## config.mk

```make
export PLATFORM = asap7
export DESIGN_NAME = qkd_bank_writer
export DESIGN_NICKNAME = d
export VERILOG_FILES = /design/src/rtl/qkd_bank_writer.sv
export SDC_FILE = /design/constraint.sdc
export NUM_CORES = 1
export LEC_CHECK = 0
export BUFFER_PORTS_ARGS = -buffer_cell BUFx2_ASAP7_75t_R
export CAP_MARGIN = 20
export CELL_PAD_IN_SITES_DETAIL_PLACEMENT = 0
export CELL_PAD_IN_SITES_GLOBAL_PLACEMENT = 1
export CORE_MARGIN = 2
export CORE_UTILIZATION = 35
export CORNER = TC
export DETAILED_ROUTE_END_ITERATION = 6
export PLACE_DENSITY_LB_ADDON = 0.08
export SYNTH_ARGS = -nofsm -noshare
export SYNTH_HDL_FRONTEND = slang
export SYNTH_SLANG_ARGS = --single-unit
```

## constraint.sdc

```tcl
# times in ps, capacitances in fF
create_clock -name clk_clk -period 280 [get_ports clk_clk]
set_input_delay 14 -clock clk_clk [delete_from_list [all_inputs] [get_ports clk_clk]]
set_output_delay 14 -clock clk_clk [all_outputs]
set_load 5 [all_outputs]
```

## src/rtl/qkd_bank_writer.sv

```systemverilog
`default_nettype none
// ============================================================================
// Module   : qkd_bank_writer
// Brief    : Streams QKD samples into a ring of on-chip memory banks. Each
//            bank is filled word by word; a full bank raises its irq level
//            until software acknowledges it as drained. When the next bank
//            is still full, samples are dropped and counted.
// Revision : 1.0 - initial release
// ============================================================================
module qkd_bank_writer #(
  parameter int NUM_BANKS = 2,
  parameter int ADDR_W    = 11,
  parameter int DATA_W    = 16
) (
  input  logic                   clk_clk,
  input  logic                   reset_reset,
  input  logic                   enable,
  input  logic                   in_valid,
  input  logic [DATA_W-1:0]      in_data,
  output logic                   in_ready,
  output logic [ADDR_W-1:0]      mem_address,
  output logic [DATA_W-1:0]      mem_writedata,
  output logic [DATA_W/8-1:0]    mem_byteenable,
  output logic [NUM_BANKS-1:0]   mem_clken,
  output logic [NUM_BANKS-1:0]   mem_chipselect,
  output logic [NUM_BANKS-1:0]   mem_write,
  output logic [NUM_BANKS-1:0]   irq,
  input  logic [NUM_BANKS-1:0]   irq_ack,
  output logic [2:0]             cur_bank,
  output logic [15:0]            overflow_count
);

  // Increment constant for the write pointer, sized to the address width.
  localparam logic [ADDR_W-1:0] PTR_ONE = {{(ADDR_W-1){1'b0}}, 1'b1};
  localparam logic [2:0]        LAST_BANK = 3'(NUM_BANKS - 1);

  typedef enum logic [1:0] {
    IDLE      = 2'd0,
    FILL      = 2'd1,
    WAIT_FREE = 2'd2
  } state_t;

  state_t                state;
  state_t                state_next;

  logic [ADDR_W-1:0]     wr_ptr;
  logic [NUM_BANKS-1:0]  full;

  logic                  accept;
  logic                  last_word;
  logic                  bank_wrap;
  logic [2:0]            bank_next_idx;
  logic [NUM_BANKS-1:0]  cur_sel;
  logic [NUM_BANKS-1:0]  next_sel;
  logic [NUM_BANKS-1:0]  full_acked;
  logic [NUM_BANKS-1:0]  full_next;
  logic                  full_cur;
  logic                  full_next_bank;

  // Handshake: the stream is only accepted while a bank is being filled.
  assign in_ready       = (state == FILL);
  assign accept         = in_valid & in_ready;
  assign last_word      = &wr_ptr;
  assign bank_wrap      = accept & last_word;
  assign bank_next_idx  = (cur_bank == LAST_BANK) ? 3'd0 : cur_bank + 3'd1;

  // Whole-word writes only; the irq level is the full flag itself.
  assign mem_byteenable = '1;
  assign irq            = full;

  // One-hot decode of the current and the following bank index.
  always_comb begin
    cur_sel  = '0;
    next_sel = '0;
    for (int i = 0; i < NUM_BANKS; i++) begin
      cur_sel[i]  = (cur_bank == 3'(i));
      next_sel[i] = (bank_next_idx == 3'(i));
    end
  end

  // Full flags after this cycle's acknowledges; a fill in the same cycle wins.
  always_comb begin
    full_acked     = full & ~irq_ack;
    full_next      = full_acked | (bank_wrap ? cur_sel : '0);
    full_cur       = |(full & cur_sel);
    full_next_bank = |(full_acked & next_sel);
  end

  // Next-state logic: dropping enable always returns to IDLE.
  always_comb begin
    state_next = state;
    if (!enable) begin
      state_next = IDLE;
    end else begin
      case (state)
        IDLE:      state_next = full_cur ? WAIT_FREE : FILL;
        FILL:      if (bank_wrap && full_next_bank) state_next = WAIT_FREE;
        WAIT_FREE: if (!full_cur) state_next = FILL;
        default:   state_next = IDLE;
      endcase
    end
  end

  // State register.
  always_ff @(posedge clk_clk or posedge reset_reset) begin
    if (reset_reset) begin
      state <= IDLE;
    end else begin
      state <= state_next;
    end
  end

  // Write pointer and bank index; a partial bank is discarded on disable.
  always_ff @(posedge clk_clk or posedge reset_reset) begin
    if (reset_reset) begin
      wr_ptr   <= '0;
      cur_bank <= 3'd0;
    end else begin
      if (bank_wrap) begin
        cur_bank <= bank_next_idx;
      end
      if (!enable) begin
        wr_ptr <= '0;
      end else if (accept) begin
        wr_ptr <= wr_ptr + PTR_ONE;
      end
    end
  end

  // Per-bank full flags, set on the last word and cleared by acknowledge.
  always_ff @(posedge clk_clk or posedge reset_reset) begin
    if (reset_reset) begin
      full <= '0;
    end else begin
      full <= full_next;
    end
  end

  // Registered memory port: strobes and data one cycle after acceptance.
  always_ff @(posedge clk_clk or posedge reset_reset) begin
    if (reset_reset) begin
      mem_clken      <= '0;
      mem_write      <= '0;
      mem_chipselect <= '0;
      mem_address    <= '0;
      mem_writedata  <= '0;
    end else begin
      mem_clken      <= '1;
      mem_write      <= accept ? cur_sel : '0;
      mem_chipselect <= accept ? cur_sel : '0;
      if (accept) begin
        mem_address   <= wr_ptr;
        mem_writedata <= in_data;
      end
    end
  end

  // Dropped-sample counter, saturating so software never sees a wrap.
  always_ff @(posedge clk_clk or posedge reset_reset) begin
    if (reset_reset) begin
      overflow_count <= 16'd0;
    end else if ((state == WAIT_FREE) && in_valid && (overflow_count != 16'hFFFF)) begin
      overflow_count <= overflow_count + 16'd1;
    end
  end

endmodule
`default_nettype wire

```

Yosys cells after proc, flatten, opt, wreduce, memory -nomap -nowiden
Index checks and enable logic that the tools add are counted.
Widths: inputs -> output; s select.

storage, ports and cells
  ROM bits = 0
  logic and storage cells = 47
  output and inout bits = 57
  bits in latches = 0
  memories kept = 0
  bits in writable memories = 0
  bits in registers = 64
  bits of input ports = 22

cells by class
  div/mod/pow operators = 0
  equality and inequality tests = 8
  bitwise gates (word level) = 7
  reductions and logical operators = 10
  shift operators = 0
  $mul = 0
  magnitude comparators = 0
  add/sub/neg operators = 3
  mux-type cells = 10

operators with widths
  operator               count
  $mux 11                2
  $add 16x1->16 const B  1
  $ne 16x16->1 const B   1
  $mux 2                 6
  $add 11x1->11 const B  1
  $reduce_and 11->1      1
  $and 2x2->2            3
  $eq 3x1->1 const B     2
  $logic_not 3->1        2
  $pmux 2 s3             1
  $reduce_or 2->1        2
  $add 3x1->3 const B    1
  $logic_and 1x1->1      3
  $mux 3                 1
  $ne 3x2->1 const B     1
  $ne 3x3->1 const B     1
  $and 1x1->1            2
  $eq 2x1->1 const B     1
  $eq 2x2->1 const B     1
  $logic_not 2->1        1
  $ne 2x1->1 const B     1
  $not 2->2              1
  $or 2x2->2             1
  $reduce_and 2->1       1

Logic depth before layout (Yosys ltp)
Gate-level depths: netlist of the first run.

  depth in word-level cells = 9
  mapped depth = 6
  mapped depth without buffers = 4

Worst setup path before layout of the first run
OpenSTA, ideal clock, no wires.

  path kind = reg2reg
  start = reg wr_ptr[1]
  end = reg cur_bank[1]
  data required time = 252.2 ps
  buffers on the path = 1
  arrival time = 258.5 ps
  path slack = -6.3 ps
  stages on the path, launching flop included = 6
  clock period less this slack = 286.3 ps
  library setup time = 27.8 ps
  cells stage by stage = DFFASRHQNx1 -> OR3x1 -> OR5x1 -> BUFx6f -> OR5x1 -> OAI21x1

between the ends
  longest elaborated chain between the ends = 2

RTL lines
  item                    line  RTL
  from (decl)             46    logic [ADDR_W-1:0] wr_ptr;
  from (signal assigned)  125   wr_ptr <= wr_ptr + PTR_ONE;
  $reduce_and 11->1       63    assign last_word = &wr_ptr;
  $and 1x1->1             64    assign bank_wrap = accept & last_word;
  to (signal assigned)    120   cur_bank <= bank_next_idx;
  to (decl)               29    output logic [2:0] cur_bank,

No other way between the ends.
A chain may end at the register's enable or synchronous reset.

Final worst setup path of the first run
  start = reg overflow_count[3]
  end = reg overflow_count[1]

between the ends
  longest elaborated chain between the ends = 2

RTL lines
  item                    line  RTL
  from (decl)             30    output logic [15:0] overflow_count
  from (signal assigned)  163   overflow_count <= overflow_count + 16'd1;
  $ne 16x16->1            162   end else if ((state == WAIT_FREE) && in_valid && (overflow_count != 16'hFFFF)) begin
  $logic_and 1x1->1       162

No other way between the ends.

==> results.toml, run 1 <==
[detailed_routing]
wl_um = 990
wl_m3_um = 456
via_per_inst = 5.68
m4_wirelength_um = 71
drt-initial-drc-count = 63
total_iterations_of_the_first_detailed_routing_run = 4
detail_route.drc_violations = 0
ant_nets = 0
routedLengthm2_um = 398
route.detailed.wl_per_inst_um = 1.68
via_count = 3349

[timing]
timing.final.crit_period_ps = 268
setup-tns-final_ps = 0
unrepaired_setup_endpoints_after_global_routing = "false"
finClkSkew_ps = 3.84
fin_crit_sh_pct = 95.6
final-hold-violation-count = 0
actual_slew_at_the_worst_max_slew_pin_ps = 103
timing.slew.headroom_pct = 67.8
timing.final.max_slew_violations = 0
final-setup-viol-count = 0
timing.fmax_mhz = 3730

[global_routing]
grt_pass1_wl_um = 1600
grt_pass1_vias = 3163
grt_max_degree = 43
grt_overflow_total = 0
global_route_usage_over_all_layers_pct = 5.19

[die]
num_rows = 41
core-area_um2 = 126
initial_utilization_pct = 36.5
dieWidth_um = 15.5
num_io_pins = 79
design.die.area_um2 = 239
die_h_um = 15.5

[worst_hold_path]
min_path_type = "in2reg"
worstHoldStart = "enable"
worst_hold_path.endpoint = "wr_ptr[10]"
timing.hold.worst_path_depth = 3

[clock_tree]
buffer_count_from_post_cts_setup_fixing = 0
cts.path.max_buffers = 2
cts.sinks = 64
clk_pin_slew_ps = 22
root_buffer_selected_by_cts = "BUFx4_ASAP7_75t_R"
cts.htree.levels = 3
cts_tree = "built"
worstSkewPairLatency_ps = 62
cts_inserted_buffers = 9

[critical_path]
worstPathRequired_ps = 324
cp-end-kind = "register"
timing.critical_path.arrival_ps = 312
startpoint_type = "register"
worstRegToRegCells = 4
r2r_end = "overflow_count[1]"
timing_worst_setup_path_type = "reg2reg"
timing.critical_path.fanout_max = 10
timing.rr.start = "overflow_count[3]"
r2r_slack_ps = 12

[run_status]
run_status = "completed"

[placed_design]
placement.io_buffers = 76
routabilityCongestion = 0.519
detailed_place_hpwl_um = 728
post_dp_cell_area_um2 = 58.4
placedCellCount = 549

[flow_run]
drv.max_cap_violation_count = 0

[power_and_ir_drop]
leakage_power_total_uw = 0.0479
finalPower_uw = 728
vdd_drop_max_v = 0.00442
pwr_density_cell_nw_per_um2 = 11700

[synthesis]
syn_inst = 311
ys_ff_latch = 64
synth.lib_cells_used.distinct = 28
netlist_area_um2 = 46.0
yosysSeqAreaShare_pct = 52.7
syn-mean-instance-area_um2 = 0.148
ys.warnings.count = 1

[final_layout]
area.growth.synth_to_final_pct = 34.7
layout-drive-gt1-share_pct = 45.1
layout.nets = 526
finish.instance_area_um2 = 62.0
finalNonFillerCells = 590
diodes = 0
==> stage by stage <==
stage | util [%] | hold WS (ps) | setup WS [ps]
2_1_floorplan | - | 24.1 | -6.29
3_3_place_gp | 46.3 | 41.3 | 11.9
3_5_place_dp | 46.3 | 41.7 | 9.92
4_1_cts | 49.0 | 0.287 | 5.54
5_1_grt | 49.2 | 0.435 | 6.69
6_report | 49.2 | 2.39 | 12.2
==> layout by cell type, fill, tap and decap left out, drive strengths merged, types with 2 or more instances in the layout <==
master       n
XNOR2       14
OAI21        7
OR3         10
TIEHI       67
XOR2         2
OR5          5
NOR3         4
BUF        146
AND2         8
AND3        14
OR2         20
AO21         3
AOI21        3
NAND2       16
OA21        29
AO32         2
OR4          8
AND4         5
DFFASRHQN   64
OA211        6
INV         65
NOR2         6
==> per-layer routing <==
| metal | share of wire [%] | global-route usage [%] | vias to the layer above |
|---|---|---|---|
| M2 | 40 | 11.4 | 1830 |
| M7 | 0 | 0 | - |
| M4 | 7.2 | 1.85 | 57 |
| M3 | 46 | 9.63 | 152 |
| M1 | - | - | 1310 |
| M6 | 0 | 0 | 0 |
| M5 | 6.4 | 2.77 | 0 |
==> worst max-delay path: stages, from the launching register on <==
cell and delay (ps):
DFFASRHQNx1_ASAP7_75t_R 63, OR4x1_ASAP7_75t_R 57, OR4x2_ASAP7_75t_R 67, AND3x1_ASAP7_75t_R 31
XNOR2x2_ASAP7_75t_R 30
==> layout make-up <==
cell class | count | area (µm²)
fillers | 704 | 64.1
flip-flops and latches | 64 | 24.3
multi-input cells | 166 | 17.6
repair buffers | 133 | 10.4
tie cells | 67 | 2.93
inverters | 63 | 2.77
well taps | 82 | 2.39
clock buffers | 13 | 1.55
clock inverters | 2 | 0.146
==> how the worst max path moves through the flow <==
stage,from,end,cells past startpoint
floorplan,wr_ptr[1],cur_bank[1],5
global placement,overflow_count[3],overflow_count[9],4
detailed placement,overflow_count[3],overflow_count[9],4
CTS,overflow_count[3],overflow_count[1],4
global route,overflow_count[3],overflow_count[1],4
finish,overflow_count[3],overflow_count[1],4
==> synth_stat cells <==
cell type | n | area share, %
BUFx2_ASAP7_75t_R | 15 | 2.4
AND4x1_ASAP7_75t_R | 5 | 1.1
AO32x1_ASAP7_75t_R | 2 | 0.51
AOI211x1_ASAP7_75t_R | 1 | 0.38
OR2x2_ASAP7_75t_R | 20 | 3.8
AO21x1_ASAP7_75t_R | 3 | 0.57
OAI21x1_ASAP7_75t_R | 7 | 1.8
TIEHIx1_ASAP7_75t_R | 1 | 0.095
DFFASRHQNx1_ASAP7_75t_R | 64 | 53
AND2x2_ASAP7_75t_R | 8 | 1.5
XOR2x2_ASAP7_75t_R | 2 | 0.70
AO221x1_ASAP7_75t_R | 1 | 0.32
OR3x1_ASAP7_75t_R | 10 | 1.9
AND3x1_ASAP7_75t_R | 14 | 2.7
AOI21x1_ASAP7_75t_R | 3 | 0.76
OR5x1_ASAP7_75t_R | 5 | 1.3
NOR2x1_ASAP7_75t_R | 6 | 1.1
OA21x2_ASAP7_75t_R | 29 | 6.4
BUFx6f_ASAP7_75t_R | 2 | 0.63
AO31x2_ASAP7_75t_R | 1 | 0.51
OR4x1_ASAP7_75t_R | 8 | 1.8
NAND2x1_ASAP7_75t_R | 16 | 3.0
INVx1_ASAP7_75t_R | 63 | 6.0
XNOR2x1_ASAP7_75t_R | 1 | 0.38
XNOR2x2_ASAP7_75t_R | 13 | 4.5
OA211x2_ASAP7_75t_R | 6 | 1.5
NOR3x1_ASAP7_75t_R | 4 | 1.4
AND5x1_ASAP7_75t_R | 1 | 0.25
==> where the power goes <==
part	internal, µW	switching [µW]	total (µW)
Sequential	264	14.6	279
Combinational	100	151	251
Clock	102	95.6	198
==> cells by family after synthesis <==
group,after synthesis,share of synthesized area [%]
compound gates,53,12.8
simple gates,97,19.9
xor+xnor,16,5.60
flops,64,52.7
other cells,1,0.0950
buf+inv,80,8.99
==> registers in the layout, summed over array words and instances, names as in the netlist <==
| name | flops |
|---|---|
| cur_bank | 3 |
| mem_address | 11 |
| overflow_count | 16 |
| mem_writedata | 16 |
| mem_clken | 1 |
| state | 2 |
| wr_ptr | 11 |
| mem_chipselect | 2 |
| irq | 2 |
==> repair_timing <==
item                                    in CTS  in global routing
hold endpoints to repair                    49                  3
endpoints found under the setup margin       0                  2
resized for setup                            0                  1
hold buffers                                23                  3
Power figures use the tool's default switching activity.
==> run 2, diff against run 1 <==
- CORE_UTILIZATION: 35 -> 30
==> run 2 against run 1 <==
Compared with the run above: fmax fell by 1.5%; highest routed layer unchanged; cell count rose by 2.5%; utilization fell by 7.2 points; largest cell class unchanged; critical endpoint is now irq[0]; sequential cell count did not move; total power fell by 1.4%; die area rose by 12%; clock skew fell by 0.40 ps; register-to-register slack got worse by 4 ps; setup slack got worse by 4.0 ps.
==> results.toml, run 2 (synthesis results as in run 1) <==
[placed_design]
preCtsSetupSlack_ps = -0.855
detailed_place_hpwl_um = 766
routabilityCongestion = 0.537
placement.io_buffers = 76
post_dp_cell_area_um2 = 59.1

[final_layout]
largestRegisters = "mem_writedata x16, overflow_count x16"
diodes = 0
layout.area.seq_um2 = 24.3
layout.nets = 534
most_common_library_cell_in_the_layout_ignoring_fill_and_taps = "BUFx2_ASAP7_75t_R"
area_of_the_multi_input_gates_um2 = 17.6
area.growth.synth_to_final_pct = 36.3
finish.instance_area_um2 = 62.8
final_cell_mix = "BUFx2_ASAP7_75t_R (104), TIEHIx1_ASAP7_75t_R (67), DFFASRHQNx1_ASAP7_75t_R (64)"
layout-drive-gt1-share_pct = 45.8
utilization_pct = 41.9
final.fill_count = 841

[die]
die_h_um = 16.4
dieWidth_um = 16.4
num_io_pins = 79
core-area_um2 = 150
design.die.area_um2 = 269
initial_utilization_pct = 30.8
num_rows = 45

[clock_tree]
clk_pin_slew_ps = 19
cts.path.max_buffers = 2
root_buffer_selected_by_cts = "BUFx4_ASAP7_75t_R"
worstSkewPairLatency_ps = 61
cts_tree = "built"
cts.sinks = 64
cts_inserted_buffers = 9
cts.htree.levels = 3

[power_and_ir_drop]
pwr_density_cell_nw_per_um2 = 11400
sequentialPowerShare_pct = 38.8
power_switching_uw = 254
internal-power_uw = 463
finalPower_uw = 718
share_comb_of_total_power_pct = 35.8
leakage_power_total_uw = 0.0487
clock_power_share_pct = 25.5
vdd_drop_max_v = 0.00259
power.share.switching_pct = 35.5

[timing]
actual_slew_at_the_worst_max_slew_pin_ps = 111
timing.slew.headroom_pct = 65.5
unrepaired_setup_endpoints_after_global_routing = "false"
final-setup-viol-count = 0
finClkSkew_ps = 3.44
timing.fmax_mhz = 3680
final-hold-violation-count = 0
timing.final.crit_period_ps = 272
fin_crit_sh_pct = 97.1
final_worst_path_setup_slack_ps = 8.22
timing.final.max_slew_violations = 0

[global_routing]
global_route_usage_over_all_layers_pct = 4.71
grt_pass1_wl_um = 1600
grt_use_m4_pct = 1.66
grtUsagem3_pct = 9.13
grt_overflow_total = 0
grt_util_m2_pct = 10.2
grt_max_degree = 42
grt_busiest_layer = "M2"
grt_pass1_vias = 3247

[detailed_routing]
ant_nets = 0
total_iterations_of_the_first_detailed_routing_run = 2
drt-initial-drc-count = 52
via_per_inst = 5.61
route.detailed.wl_per_inst_um = 1.67
detail_route.drc_violations = 0
via_count = 3395
wl_um = 1010

[flow_run]
drv.max_cap_violation_count = 0

[critical_path]
timing_worst_setup_path_type = "reg2reg"
timing.critical_path.fanout_max = 8
timing.critical_path.arrival_ps = 315
cp-end-kind = "register"
startpoint_type = "register"
worstRegToRegCells = 5
worstPathRequired_ps = 323

[worst_hold_path]
timing.hold.worst_path_depth = 3
min_path_type = "in2reg"

[run_status]
run_status = "completed"
-- run 2: through the flow --
| step | instances | hold WS [ps] | TNS [ps] |
|---|---|---|---|
| final | 605 | 3.41 | 0 |
| after detailed placement | 563 | 42.4 | -1.17 |
| after CTS | 600 | 1.78 | 0 |
| after global routing | 605 | 0.570 | 0 |
| after floorplan | 377 | 24.1 | -8.45 |
| after global placement | 563 | 41.9 | 0 |
-- run 2: path summary, 6_finish.rpt --
check | slack (ps) | from | to
worst min register to register | 70 | mem_writedata[2] | mem_writedata[2]
worst min-delay path | 3 | enable | wr_ptr[9]
max in group asynchronous | 177 | reset_reset | mem_chipselect[0]
worst max-delay path | 8 | wr_ptr[0] | irq[0]
worst max register to register | 8 | wr_ptr[0] | irq[0]
min in group asynchronous | 7 | reset_reset | mem_clken[0]
-- run 2: final cells by class --
class	instances	share of cell area (%)
clock buffers	14	2.42
inverters	63	4.41
multi-input cells	166	28.1
flip-flops and latches	64	38.7
well taps	90	4.18
tie cells	67	4.67
repair buffers	141	17.6
-- run 2: power by group through the flow --
stage	clock, µW	combinational (µW)	sequential, µW
global route	197	272	280
CTS	189	260	278
finish	183	257	278
floorplan	0	183	285
detailed placement	0	254	284
global placement	0	254	284
-- run 2: routing by layer --
metal  part of all wire [%]  routed length, µm
M2                       41                414
M3                       47                475
M4                      6.6                 67
M5                      5.3                 54
M6                        0                  0
M7                        0                  0
-- run 2: what timing repair did --
action                                 4_1_cts  5_1_grt
gates cloned                                 0        0
hold buffers                                23        2
gates resized for setup                      1        0
setup endpoints to repair                    2        3
endpoints found under the hold margin       50        2
setup buffers                                0        3
pin swaps                                    0        2
-- run 2: critical path, stage by stage (launching register included) --
cell                     delay [ps]
DFFASRHQNx1_ASAP7_75t_R          63
OR3x1_ASAP7_75t_R                42
OR5x2_ASAP7_75t_R                74
BUFx3_ASAP7_75t_R                30
NOR2x1_ASAP7_75t_R               15
AO32x1_ASAP7_75t_R               27
